[src/rtl/instr_injector_pkg.sv]
// Shared CPU definitions: default NOP encoding, injector FSM state codes,
// and a byte-lane insert helper used by the byte assembler.
package instr_injector_pkg;

    // ADDI x0, x0, 0 -- the canonical RISC-V NOP.
    localparam logic [31:0] NOP_INST_DEFAULT = 32'h0000_0013;

    typedef logic [1:0] state_t;

    localparam state_t ST_COLLECT = 2'd0;
    localparam state_t ST_ISSUE   = 2'd1;
    localparam state_t ST_DRAIN   = 2'd2;
    localparam state_t ST_DONE    = 2'd3;

    // Write byte b into lane idx of word (lane 0 = bits 7:0, little-endian).
    function automatic logic [31:0] insert_byte(input logic [31:0] word,
                                                input logic [1:0]  idx,
                                                input logic [7:0]  b);
        logic [31:0] w_res;
        w_res = word;
        w_res[{idx, 3'b000} +: 8] = b;
        return w_res;
    endfunction

endpackage

[src/rtl/instr_injector_byte_assembler.sv]
// Assembles four received bytes into a little-endian instruction word and
// discards a partial word if the sender goes quiet for too long.
module byte_assembler
    import instr_injector_pkg::*;
#(
    parameter int TIMEOUT_CYCLES = 1023
) (
    input  logic        clk,
    input  logic        reset,
    input  logic        i_accept,
    input  logic [7:0]  i_data,
    output logic [31:0] o_word,
    output logic        o_word_valid,
    output logic        o_timeout_err
);

    localparam int IW = $clog2(TIMEOUT_CYCLES + 1);
    // Idle value at which the next empty cycle would reach the limit.
    localparam logic [IW-1:0] IDLE_LAST = IW'(TIMEOUT_CYCLES - 1);

    logic [1:0]    r_count;
    logic [31:0]   r_word;
    logic [IW-1:0] r_idle;
    logic          r_timeout_err;
    logic          w_timeout;

    // An accepted byte on the limit cycle wins, so the timeout needs !i_accept.
    assign w_timeout = (r_count != 2'd0) && !i_accept && (r_idle == IDLE_LAST);

    // Byte storage, byte counter, idle counter and timeout pulse.
    always_ff @(posedge clk) begin
        // NOTE: sequential state uses non-blocking assignments so every
        // register samples pre-edge values regardless of statement order.
        if (reset) begin
            r_count       <= 2'd0;
            r_word        <= 32'd0;
            r_idle        <= '0;
            r_timeout_err <= 1'b0;
        end else begin
            r_timeout_err <= 1'b0;
            if (i_accept) begin
                r_word  <= insert_byte(r_word, r_count, i_data);
                r_count <= r_count + 2'd1;
                r_idle  <= '0;
            end else if (w_timeout) begin
                r_count       <= 2'd0;
                r_word        <= 32'd0;
                r_idle        <= '0;
                r_timeout_err <= 1'b1;
            end else if (r_count != 2'd0) begin
                r_idle <= r_idle + IW'(1);
            end else begin
                r_idle <= '0;
            end
        end
    end

    // The 4th byte completes the word; the FSM moves to ISSUE on this edge.
    assign o_word_valid  = i_accept && (r_count == 2'd3);
    assign o_word        = r_word;
    assign o_timeout_err = r_timeout_err;

endmodule

[src/rtl/instr_injector.sv]
// Injects UART-received instruction words into the CPU fetch stream: one
// cycle of the word, then NOPs until it has left writeback.
module instr_injector
    import instr_injector_pkg::*;
#(
    parameter logic [31:0] NOP_INST       = NOP_INST_DEFAULT,
    parameter int          DRAIN_CYCLES   = 5,
    parameter int          TIMEOUT_CYCLES = 1023
) (
    input  logic        clk,
    input  logic        reset,
    input  logic [7:0]  rx_data,
    input  logic        rx_valid,
    output logic        rx_ready,
    input  logic [31:0] inst_addr,
    output logic [31:0] inst_out,
    output logic        busy,
    output logic        done,
    output logic        timeout_err
);

    localparam int DW = $clog2(DRAIN_CYCLES + 1);

    state_t        r_state;
    logic [DW-1:0] r_drain;
    logic          w_accept;
    logic          w_word_valid;
    logic [31:0]   w_word;
    logic          w_unused_addr;

    // Fetch address is kept only for port symmetry with the CPU.
    assign w_unused_addr = ^inst_addr;

    // Bytes are taken only while collecting; otherwise the sender holds them.
    assign w_accept = rx_valid && rx_ready;

    byte_assembler #(
        .TIMEOUT_CYCLES (TIMEOUT_CYCLES)
    ) u_byte_assembler (
        .clk           (clk),
        .reset         (reset),
        .i_accept      (w_accept),
        .i_data        (rx_data),
        .o_word        (w_word),
        .o_word_valid  (w_word_valid),
        .o_timeout_err (timeout_err)
    );

    // Sequencer: collect -> issue one word -> drain NOPs -> done pulse.
    always_ff @(posedge clk) begin
        if (reset) begin
            r_state <= ST_COLLECT;
            r_drain <= '0;
        end else begin
            case (r_state)
                ST_COLLECT: begin
                    if (w_word_valid) r_state <= ST_ISSUE;
                end
                ST_ISSUE: begin
                    r_state <= ST_DRAIN;
                    r_drain <= DW'(DRAIN_CYCLES);
                end
                ST_DRAIN: begin
                    if (r_drain == DW'(1)) begin
                        r_state <= ST_DONE;
                        r_drain <= '0;
                    end else begin
                        r_drain <= r_drain - DW'(1);
                    end
                end
                ST_DONE: r_state <= ST_COLLECT;
                default: r_state <= ST_COLLECT;
            endcase
        end
    end

    // Outputs are pure decodes of the state register.
    always_comb begin
        // NOTE: every output gets a value on every path, so no latch forms.
        inst_out = NOP_INST;
        if (r_state == ST_ISSUE) inst_out = w_word;
        rx_ready = (r_state == ST_COLLECT);
        busy     = (r_state == ST_ISSUE) || (r_state == ST_DRAIN);
        done     = (r_state == ST_DONE);
    end

endmodule

[config.mk]
export PLATFORM = asap7
export DESIGN_NAME = instr_injector
export DESIGN_NICKNAME = d
export VERILOG_FILES = /design/src/rtl/instr_injector_pkg.sv /design/src/rtl/instr_injector_byte_assembler.sv /design/src/rtl/instr_injector.sv
export SDC_FILE = /design/constraint.sdc
export NUM_CORES = 1
export LEC_CHECK = 0
export BUFFER_PORTS_ARGS = -buffer_cell BUFx2_ASAP7_75t_R
export CORE_UTILIZATION = 53
export CORNER = TC
export DETAILED_ROUTE_END_ITERATION = 12
export PLACE_DENSITY = 0.81
export SETUP_SLACK_MARGIN = 50.0
export SYNTH_ARGS = -nofsm -noshare
export SYNTH_HDL_FRONTEND = slang
export SYNTH_SLANG_ARGS = --single-unit
[constraint.sdc]
# times in ps, capacitances in fF
create_clock -name clk -period 350 [get_ports clk]
set_input_delay 70 -clock clk [delete_from_list [all_inputs] [get_ports clk]]
set_output_delay 70 -clock clk [all_outputs]
set_load 10 [all_outputs]
=== Word-level counts from Yosys, hierarchy flattened ===
Cells that the tools add are included.

* Div/mod/pow operators: 0
* Order comparisons: 0
* Multiply operators: 0
* Reductions and logical operators: 13
* Add/sub/neg operators: 4
* Muxes and demuxes: 12
* Eq/ne operators: 8
* Shift operators: 2
* Bitwise logic cells: 1

{| class="wikitable"
|+ Operators with widths
! cell !! count
|-
| 32-bit 2-to-1 mux || 3
|-
| 32-bit bitwise mux || 1
|-
| 8-bit by 7-bit variable shift with 32-bit output, first input constant || 1
|-
| 8-bit by 7-bit variable part select with 32-bit output || 1
|-
| 10-bit by 1-bit adder with 10-bit output, second input constant || 1
|-
| 10-bit == test, second input constant || 1
|-
| 2-bit 2-to-1 mux || 4
|-
| 2-bit case mux with 4 select lines || 1
|-
| 5-bit negator with 7-bit output || 1
|-
| 2-bit == test, second input constant || 3
|-
| 3-bit case mux with 2 select lines || 1
|-
| 2-bit nonzero test || 3
|-
| 1-bit logical AND || 4
|-
| 4-bit OR reduction || 1
|-
| 3-bit by 1-bit == test with 1-bit output, second input constant || 1
|-
| 3-bit 2-to-1 mux || 1
|-
| 3-bit by 1-bit subtractor with 3-bit output, second input constant || 1
|-
| 2-bit by 1-bit adder with 2-bit output, second input constant || 1
|-
| 2-bit by 1-bit == test with 1-bit output, second input constant || 1
|-
| 2-bit zero test || 1
|-
| 2-bit by 1-bit != test with 1-bit output, second input constant || 1
|-
| 2-bit != test, second input constant || 1
|-
| 2-bit AND reduction || 1
|-
| 2-bit OR reduction || 1
|-
| 4 further kinds || 4
|}

* Register bits: 50
* Input port bits: 43
* Memories: 0
* Output and inout bits: 36
* Memory bits (read-only): 0
* Latch bits: 0
* Bits in writable memories: 0
* Word-level logic and storage cells: 46

=== Depth between registers and ports, before layout ===
Gate-level depths: netlist of the first run.

* Depth after elaboration: 7
* Mapped depth: 6
* Depth with buffers taken out: 4

=== By module ===
Synthesis of the first run repeated with hierarchy kept, for this count alone.

* Cell total of the unflattened synthesis: 299
* Area, all modules: 37.646 um2

{| class="wikitable"
|+ By module, submodules not included
! module !! cells an instance !! instances !! seq. area each (um2) !! area each (um2)
|-
| byte_assembler || 225 || 1 || 13.122 || 29.860
|-
| instr_injector || 74 || 1 || 1.458 || 7.786
|}

=== Worst setup path before layout of the first run ===
Ideal clock, no wire load.

* Path kind: reg-to-output
* From: register r_state[0]
* To: output port inst_out[11]
* Required time: 280.0 ps
* Path buffers: 2
* Stages on the path, launching flop included: 6
* Path slack: 35.8 ps
* Arrival time: 244.2 ps
* Cells stage by stage: DFFHQNx1 > BUFx2 > INVx1 > NAND2x1 > BUFx2 > NOR2x1

* Cells in the longest elaborated chain, start to end: 2

{| class="wikitable"
|+ Ends and longest elaborated chain
! element !! RTL line !! text
|-
| from (decl) || instr_injector.sv:24 || <nowiki>state_t r_state;</nowiki>
|-
| from (signal assigned) || instr_injector.sv:52 || <nowiki>r_state <= ST_COLLECT;</nowiki>
|-
| from (signal assigned) || instr_injector.sv:57 || <nowiki>if (w_word_valid) r_state <= ST_ISSUE;</nowiki>
|-
| from (signal assigned) || instr_injector.sv:60 || <nowiki>r_state <= ST_DRAIN;</nowiki>
|-
| 2-bit by 1-bit == test with 1-bit output || instr_injector.sv:81 || <nowiki>if (r_state == ST_ISSUE) inst_out = w_word;</nowiki>
|-
| 32-bit 2-to-1 mux || instr_injector.sv:81 ||
|-
| to (decl) || instr_injector.sv:16 || <nowiki>output logic [31:0] inst_out,</nowiki>
|}

Every way passes these cells.

=== Worst setup path after layout of the first run ===
* From: register r_state[1]
* To: output port inst_out[17]

The elaborated chain is that of the path after synthesis.

==> impl_summary.txt, run 1 <==
----------------------------------------------------
[Outcome]
  Result of the run ... complete, no violations

[Route]
  Detail-routed net length per standard cell ... 1.93 um
  Via count ... 2685
  Post-route antenna net violation count ... 0
  Initial detailed-routing violation count ... 94
  Total wire length ... 723 um
  Vias per Instance ... 7.16
  Drt drc ... 0
  First drt pass iteration count ... 4

[STA]
  Hold Worst Slack ... 26.9 ps
  Total Negative Setup Slacks ... 0 ps
  Final Hold Viols ... 0
  Normalized max-slew margin ... 0.647
  Setup repair after global routing missed its margin ... yes
  Layout Skew ... 5.88 ps
  Total setup violations reported at the end of the flow ... 0
  Maximum frequency from static timing analysis ... 3160 MHz
  Final Max Tran Viols ... 0
  Worst Tran Pin Value ... 113 ps
  Final critical-path share of the clock period ... 0.905
  Fin worst setup slack ... 33.3 ps
  Post-layout min period ... 317 ps

[Die]
  Number of top-level pins ... 79
  Effective utilization at floorplan ... 0.541
  Die extent in x ... 10.2 um
  Die Y-Extent ... 10.2 um
  Rows ... 30
  DIE AREA ... 105 sq um
  Core Footprint ... 66.5 sq um

[Synth]
  Most used standard cell by instance count after synthesis ... DFFHQNx1
  Post-synth net total ... 305
  Yosys Warn Count ... 1
  Post-synthesis cell type with the largest combined area ... DFFHQNx1
  Flip-flop and latch count after synthesis ... 50
  Main combinational cell family by area after synthesis ... simple AND/OR/NAND/NOR gates
  Adder-Cell Fraction of Synth Area ... 0
  Number of instances in the synthesized netlist ... 262
  Yosys top cell area share ... 0.406
  Share of the synthesized netlist area taken by xor and xnor gates ... 0.0223
  Fraction of registers with async set or reset after synthesis ... 0
  Fraction of the mapped netlist area in compound gates ... 0.167
  Mapped Avg Cell Area ... 0.137 sq um
  Fraction of the mapped netlist area in simple logic gates ... 0.337
  Largest cells by area after synthesis ... DFFHQNx1 41%, NOR3x1 11%, NOR2x1 8.3%
  Proportion of synthesized chip area in sequential cells ... 0.406
  Mapped cell area ... 36.0 sq um
  Top_reg_cell synth ... DFFHQNx1
  Number of library cell types mapped by synthesis ... 26
  Synth top cells by count ... 50 x DFFHQNx1, 34 x NOR2x1, 25 x AO32x1

[Placement]
  Total half-perimeter wirelength after legalization and detailed placement ... 467 um
  I/O Buffers ... 46
  Worst slack at placement ... 74.7 ps
  GP Congestion ... 0.516
  Post-DP Area ... 41.8 sq um

[Critical path]
  Nature of the critical path endpoint ... primary output
  Worst endpoint required time ... 280 ps
  Endpoint arrival time on the critical path ... 247 ps
  Crit Path Class ... flop to primary output
  Critical path startpoint category ... flop
  Worst Path Max Fanout ... 6

[Worst hold path]
  Worst Hold Class ... primary input to flop

[Cells and area]
  Post-Layout Inst Area ... 46.9 sq um
  Area growth, synth to finish ... 30.5%
  Total number of nets in the final design ... 357
  Antenna cell count ... 0
  Share of cells above drive strength 1 ... 0.394

[Pwr]
  Cell area power density ... 6210 mW/mm^2
  Leakage power summed over all cells ... 51.5 nW
  Overall power consumption ... 0.000291 W
  IR drop worst, VDD ... 2.12 mV

[Job]
  Maximum Capacitance Violations ... 0

[Clock network]
  Number of levels the H-tree was split into ... 2
  Buffer type at the clock tree root ... BUFx2
  Clk slew on worst S/H paths ... 42 ps
  Clock latency of the later-clocked register in the worst-skew pair ... 57 ps
  Maximum count of clock buffers along a single path ... 2
  Number of sinks driven by the clock tree ... 50
  CTS Hold Buffers Added ... 0
  Inserted Clock Buffers ... 5
  Clock tree from TritonCTS ... done

[Global route]
  Maximum number of pins on one net before global-route repair ... 25
  Vias in the first global route ... 2475
  Gr usage total ... 0.0867
  First-pass GRT wire length ... 1.16 mm
  Global-route congestion overflow total ... 0

----------------------------------------------------
==> through the flow <==
stage,utilization,std cells
6_report,0.706,375
5_1_grt,0.706,375
4_1_cts,0.694,372
3_5_place_dp,0.629,358
3_3_place_gp,0.629,358
2_1_floorplan,-,262
==> logic make-up (layout without fill, tap and decap cells) <==
family,count (synthesis),after routing
XOR/XNOR,5,5
flip-flops,50,50
AO/OA/AOI/OAI,52,52
buffers and inverters,39,92
AND/OR/NAND/NOR,116,116
==> state kept, by name (all words and copies together) (netlist names) <==
name	cells
r_drain	3
u_byte_assembler.o_word	32
u_byte_assembler.r_count	2
r_state	2
u_byte_assembler.r_idle	10
u_byte_assembler.o_timeout_err	1
==> critical path, stage by stage, from the launching register on <==
cell and delay [ps]:
DFFHQNx2 79, NAND2x2 24, BUFx6f 23, BUFx16f 22
NOR2x2 11, BUFx6f 25
==> power breakdown <==
group,switching (W),leakage (nW),internal [W]
registers,0.00000586,11.1,0.000176
logic,0.0000217,39.8,0.0000140
clock network,0.0000525,0.554,0.0000214
==> cell usage in the layout (no fill, tap or decap), types with 2 or more instances in the layout <==
cell      synthesis  routed
NOR3x1           24      24
AND2x2           11      10
AO21x1           11      11
NOR2x2            0      24
XOR2x2            5       5
BUFx2            14      18
DFFHQNx1         50      49
OR4x1             4       4
NOR2x1           34      10
INVx1            20      18
AO32x1           25      25
BUFx12f           0       3
AND3x1           18      18
AND5x1            4       4
OA21x2            3       3
BUFx3             3      13
AO22x1            8       8
NAND2x1           7       6
BUFx6f            2      35
OAI21x1           2       2
OR2x2             2       2
OR3x1             9       9
==> metal layers <==
metal / wire length (um) / global-route usage / up-vias
M1: - / - / 1040
M2: 257 / 0.191 / 1467
M3: 384 / 0.185 / 154
M4: 64 / 0.0272 / 24
M5: 17 / 0.0154 / 0
M6: 0 / 0 / 0
M7: 0 / 0 / -
==> final cells by class <==
class	instances	area, sq um
clock buffer	7	0.510
clock inverter	1	0.0729
tap	60	1.75
fill	288	19.6
inverter	20	0.962
multi-input combinational	173	20.4
sequential	50	14.6
timing repair buffer	64	8.59
==> path summary, 6_finish.rpt <==
path | cells after the start | startpoint | endpoint | slack, ps
worst max register to register | 4 | u_byte_assembler.r_idle[4] | u_byte_assembler.o_word[14] | 74
worst max-delay path | 5 | r_state[1] | inst_out[17] | 33
worst min-delay path | 2 | reset | r_drain[2] | 27
worst min register to register | 2 | u_byte_assembler.r_idle[7] | u_byte_assembler.r_idle[7] | 66
==> what timing repair did <==
item	4_1_cts	5_1_grt
gates cloned	2	0
resized for setup	109	13
pin swaps	1	4
setup buffers	4	3
setup endpoints to repair	35	34
Power figures use the tool's default switching activity.
==> run 2, diff against run 1 <==
--- a/config.mk
+++ b/config.mk
@@ -9,7 +9,7 @@
 export CORE_UTILIZATION = 53
 export CORNER = TC
 export DETAILED_ROUTE_END_ITERATION = 12
-export PLACE_DENSITY = 0.81
+export PLACE_DENSITY = 0.8
 export SETUP_SLACK_MARGIN = 50.0
 export SYNTH_ARGS = -nofsm -noshare
 export SYNTH_HDL_FRONTEND = slang
==> impl_summary.txt, run 2 (same netlist as run 1, synthesis figures left out) <==
----------------------------------------------------
[Outcome]
  Result of the run ... complete, no violations

[Critical path]
  Nature of the critical path endpoint ... primary output
  Critical path startpoint category ... flop
  Cell family contributing the most delay on the critical path ... flip-flops
  Worst Path Max Fanout ... 4
  Chain of cells forming the critical path ... BUFx6f > BUFx6f > XOR2x2 > BUFx6f
  Cell occurring most often along the worst timing path ... BUFx6f
  Count of buffering cells on the critical path with inverters included ... 3
  Largest incremental delay on the critical path ... 78 ps
  Endpoint arrival time on the critical path ... 245 ps
  Worst endpoint required time ... 280 ps
  Crit Path Class ... flop to primary output
  Cell at the slowest stage of the critical path ... DFFHQNx2

[Clock network]
  Number of levels the H-tree was split into ... 2
  Clock tree from TritonCTS ... done
  Clk slew on worst S/H paths ... 43 ps
  Number of sinks driven by the clock tree ... 50
  Maximum count of clock buffers along a single path ... 2
  Buffer type at the clock tree root ... BUFx2
  Inserted Clock Buffers ... 5
  CTS Hold Buffers Added ... 0
  Clock latency of the later-clocked register in the worst-skew pair ... 58 ps

[Cells and area]
  Top library cells by usage in the layout, fill and taps aside ... 49 x DFFHQNx1, 26 x BUFx6f, 25 x AO32x1
  Total number of nets in the final design ... 356
  Share of cells above drive strength 1 ... 0.392
  Fill cells ... 300
  Antenna cell count ... 0
  Area growth, synth to finish ... 29.6%
  Post-Layout Inst Area ... 46.6 sq um
  Most common cell after layout, fill and taps aside ... DFFHQNx1
  Number of flip-flops in the largest register ... 32

[Route]
  M4 wire len ... 78 um
  Highest layer used for signal routing ... M5
  Via count ... 2667
  Initial detailed-routing violation count ... 30
  M2 wire length ... 252 um
  Length of routed M3 wiring ... 390 um
  Drt drc ... 0
  Detail-routed net length per standard cell ... 1.98 um
  First drt pass iteration count ... 2
  Total wire length ... 741 um
  Vias per Instance ... 7.13
  Post-route antenna net violation count ... 0

[Placement]
  I/O Buffers ... 46
  Post-DP Area ... 41.2 sq um
  GP Congestion ... 0.510
  Total half-perimeter wirelength after legalization and detailed placement ... 474 um

[STA]
  Final critical-path share of the clock period ... 0.899
  Setup repair after global routing missed its margin ... yes
  Layout Skew ... 6.30 ps
  Normalized max-slew margin ... 0.528
  Maximum frequency from static timing analysis ... 3180 MHz
  Final Hold Viols ... 0
  Total Negative Setup Slacks ... 0 ps
  Post-layout min period ... 315 ps
  Worst Tran Pin Value ... 151 ps
  Total setup violations reported at the end of the flow ... 0
  Final Max Tran Viols ... 0

[Pwr]
  Cell area power density ... 6390 mW/mm^2
  Internal power of the cells ... 0.000216 W
  IR drop worst, VDD ... 2.11 mV
  Switching power ... 0.0000820 W
  Sw Ratio ... 0.275
  Combinational fraction of design power ... 0.119
  Power share of the sequential group ... 0.608
  Leakage power summed over all cells ... 49.5 nW
  Power share of the clock group ... 0.273

[Die]
  Die Y-Extent ... 10.2 um
  Core Footprint ... 66.5 sq um
  DIE AREA ... 105 sq um
  Die extent in x ... 10.2 um
  Number of top-level pins ... 79
  Effective utilization at floorplan ... 0.541
  Rows ... 30

[Job]
  Maximum Capacitance Violations ... 0

[Global route]
  First-pass GRT wire length ... 1.14 mm
  Maximum number of pins on one net before global-route repair ... 25
  Gr usage total ... 0.0870
  Global-route congestion overflow total ... 0
  Vias in the first global route ... 2432

[Worst hold path]
  Worst Hold Class ... primary input to flop

----------------------------------------------------
[run 2: changes by cell type in the layout (fill, tap and decap cells not counted), sizes merged]
cell | before | now
BUF | 71 | 70
[run 2: worst paths after layout]
| path | cells after the start | slack, ps | endpoint | start |
|---|---|---|---|---|
| hold reg to reg | 2 | 66 | u_byte_assembler.r_idle[7] | u_byte_assembler.r_idle[7] |
| setup reg to reg | 5 | 50 | u_byte_assembler.o_word[17] | r_state[1] |
| setup / recovery | 4 | 35 | busy | r_state[1] |
| hold / removal | 2 | 27 | r_drain[2] | reset |
[run 2: power groups by stage]
stage	Combinational (W)	Sequential (W)	Clock, W
global placement	0.0000326	0.000189	0
CTS	0.0000341	0.000181	0.0000815
floorplan	0.0000278	0.000189	0
detailed placement	0.0000329	0.000189	0
finish	0.0000353	0.000181	0.0000814
global route	0.0000369	0.000182	0.0000857
[run 2: through the flow]
stage	hold WS, ps	total power, W	cells	worst slack, ps	util
2_1_floorplan	64.1	0.000216	262	41.0	-
3_3_place_gp	66.1	0.000222	355	70.5	0.620
3_5_place_dp	66.8	0.000222	355	67.2	0.620
4_1_cts	25.6	0.000297	369	39.3	0.681
5_1_grt	24.4	0.000304	374	30.1	0.701
6_report	26.6	0.000298	374	35.3	0.701
[run 2: per-layer routing]
| layer | up-vias | GRT usage |
|---|---|---|
| M4 | 26 | 0.0276 |
| M1 | 1038 | - |
| M5 | 0 | 0.0179 |
| M7 | - | 0 |
| M6 | 0 | 0 |
| M2 | 1444 | 0.182 |
| M3 | 159 | 0.192 |
[run 2: cell type report]
type | instances | area, sq um | area share
inverter | 20 | 0.962 | 0.0206
tap | 60 | 1.75 | 0.0375
clock buffer | 7 | 0.598 | 0.0128
multi-input combinational | 173 | 20.6 | 0.442
timing repair buffer | 63 | 7.99 | 0.171
clock inverter | 1 | 0.102 | 0.00219
sequential | 50 | 14.6 | 0.313
[run 2: what timing repair did]
item                                    in CTS  in global routing
gates resized for setup                    112                 16
cloned                                       3                  1
endpoints found under the setup margin      35                 40
pin swaps                                    2                  4
endpoints found under the hold margin        0                  0
setup buffers                                3                  4
==> run 3, diff against run 2 <==
--- a/config.mk
+++ b/config.mk
@@ -10,6 +10,7 @@
 export CORNER = TC
 export DETAILED_ROUTE_END_ITERATION = 12
 export PLACE_DENSITY = 0.8
+export RECOVER_POWER = 25
 export SETUP_SLACK_MARGIN = 50.0
 export SYNTH_ARGS = -nofsm -noshare
 export SYNTH_HDL_FRONTEND = slang
==> impl_summary.txt, run 3 (same netlist as run 1, synthesis figures left out) <==
----------------------------------------------------
[Die]
  Die extent in x ... 10.2 um
  Effective utilization at floorplan ... 0.541
  Core Footprint ... 66.5 sq um
  Rows ... 30
  Number of top-level pins ... 79
  Die Y-Extent ... 10.2 um
  DIE AREA ... 105 sq um

[Critical path]
  Crit Reg-Reg Startpoint ... r_state[1]
  Cell at the slowest stage of the critical path ... DFFHQNx2
  Worst endpoint required time ... 280 ps
  Critical path startpoint category ... flop
  Chain of cells forming the critical path ... BUFx2 > INVx1 > OR3x1 > BUFx6f
  Depth of the worst register-to-register path ... 5
  Worst reg-to-reg setup slack ... 37 ps
  R2r endpoint ... u_byte_assembler.o_word[27]
  Count of buffering cells on the critical path with inverters included ... 3
  Nature of the critical path endpoint ... primary output
  Crit Path Class ... flop to primary output
  Cell family contributing the most delay on the critical path ... buffers and inverters
  Worst Path Max Fanout ... 6
  Largest incremental delay on the critical path ... 72 ps
  Endpoint arrival time on the critical path ... 252 ps

[Placement]
  Post-DP Area ... 41.2 sq um
  Worst slack at placement ... 67.2 ps
  Total half-perimeter wirelength after legalization and detailed placement ... 474 um
  GP Congestion ... 0.510
  I/O Buffers ... 46

[Worst hold path]
  Hold path endpoint ... r_drain[2]
  Worst Hold Class ... primary input to flop
  Start point of the worst hold path ... reset
  Worst hold path stage count ... 2

[Clock network]
  Number of sinks driven by the clock tree ... 50
  CTS Hold Buffers Added ... 0
  Inserted Clock Buffers ... 5
  Maximum count of clock buffers along a single path ... 2
  Clock latency of the later-clocked register in the worst-skew pair ... 58 ps
  Number of levels the H-tree was split into ... 2
  Buffer type at the clock tree root ... BUFx2
  Clk slew on worst S/H paths ... 43 ps
  Clock tree from TritonCTS ... done

[Pwr]
  Leakage power summed over all cells ... 48.8 nW
  Cell area power density ... 6430 mW/mm^2
  IR drop worst, VDD ... 2.09 mV

[Global route]
  Maximum number of pins on one net before global-route repair ... 25
  Global-route congestion overflow total ... 0
  First-pass GRT wire length ... 1.14 mm
  Gr usage total ... 0.0870
  Vias in the first global route ... 2432

[Route]
  Post-route antenna net violation count ... 0
  Via count ... 2669
  Total wire length ... 736 um
  Vias per Instance ... 7.14
  First drt pass iteration count ... 4
  Drt drc ... 0
  Detail-routed net length per standard cell ... 1.97 um
  Initial detailed-routing violation count ... 50

[Job]
  Maximum Capacitance Violations ... 0

[Cells and area]
  Number of flip-flops in the largest register ... 32
  Total number of nets in the final design ... 356
  Most common cell after layout, fill and taps aside ... DFFHQNx1
  Top library cells by usage in the layout, fill and taps aside ... 49 x DFFHQNx1, 25 x AO32x1, 25 x BUFx6f
  Fill cells ... 304
  Finished Core Util ... 0.696
  Post-Layout Inst Area ... 46.3 sq um
  Share of cells above drive strength 1 ... 0.385
  Area growth, synth to finish ... 28.7%
  Antenna cell count ... 0

[STA]
  Final Max Tran Viols ... 0
  Final Hold Viols ... 0
  Total Negative Setup Slacks ... 0 ps
  Setup repair after global routing missed its margin ... yes
  Total setup violations reported at the end of the flow ... 0
  Fin worst setup slack ... 28.1 ps
  Worst Tran Pin Value ... 156 ps
  Final critical-path share of the clock period ... 0.920
  Post-layout min period ... 322 ps
  Maximum frequency from static timing analysis ... 3110 MHz
  Layout Skew ... 6.61 ps
  Normalized max-slew margin ... 0.513

[Outcome]
  Result of the run ... complete, no violations

----------------------------------------------------
[run 3: how the worst max path moves through the flow]
stage | start | to | slack [ps] | cells past startpoint
detailed placement | rx_valid | u_byte_assembler.o_word[27] | 67 | 4
global placement | r_state[1] | inst_out[28] | 70 | 4
global route | r_state[1] | inst_out[0] | 20 | 4
finish | r_state[1] | inst_out[0] | 28 | 4
CTS | r_state[1] | inst_out[24] | 39 | 4
floorplan | r_state[0] | inst_out[11] | 41 | 5
[run 3: final cells by class]
type	instances	area (sq um)	share of cell area
clock buffer	7	0.598	0.0129
clock inverter	1	0.102	0.00221
inverter	20	0.889	0.0192
multi-input combinational	173	20.4	0.442
sequential	50	14.6	0.315
tap	60	1.75	0.0378
timing repair buffer	63	7.89	0.171
[run 3: report_power, final]
| group | switching [W] | internal [W] | leakage [nW] |
|---|---|---|---|
| Combinational | 0.0000216 | 0.0000133 | 36.9 |
| Sequential | 0.00000565 | 0.000176 | 11.1 |
| Clock | 0.0000544 | 0.0000269 | 0.742 |
[run 3: layer usage]
layer	vias to the layer above	GRT usage	wire, um
M3	164	0.192	384
M6	0	0	0
M7	-	0	0
M2	1441	0.182	252
M4	26	0.0276	80
M5	0	0.0179	19
M1	1038	-	-
[run 3: per-stage QoR]
step | hold WS [ps] | cells | total power, W
after CTS | 25.6 | 369 | 0.000297
after global placement | 66.1 | 355 | 0.000222
after detailed placement | 66.8 | 355 | 0.000222
after global routing | 24.4 | 374 | 0.000304
final | 25.9 | 374 | 0.000298
after floorplan | 64.1 | 262 | 0.000216
[run 3: repair_timing]
action,4_1_cts,5_1_grt
setup buffers,3,4
endpoints found under the setup margin,35,40
pin swaps,2,4
gates resized for setup,112,16
gates cloned,3,1
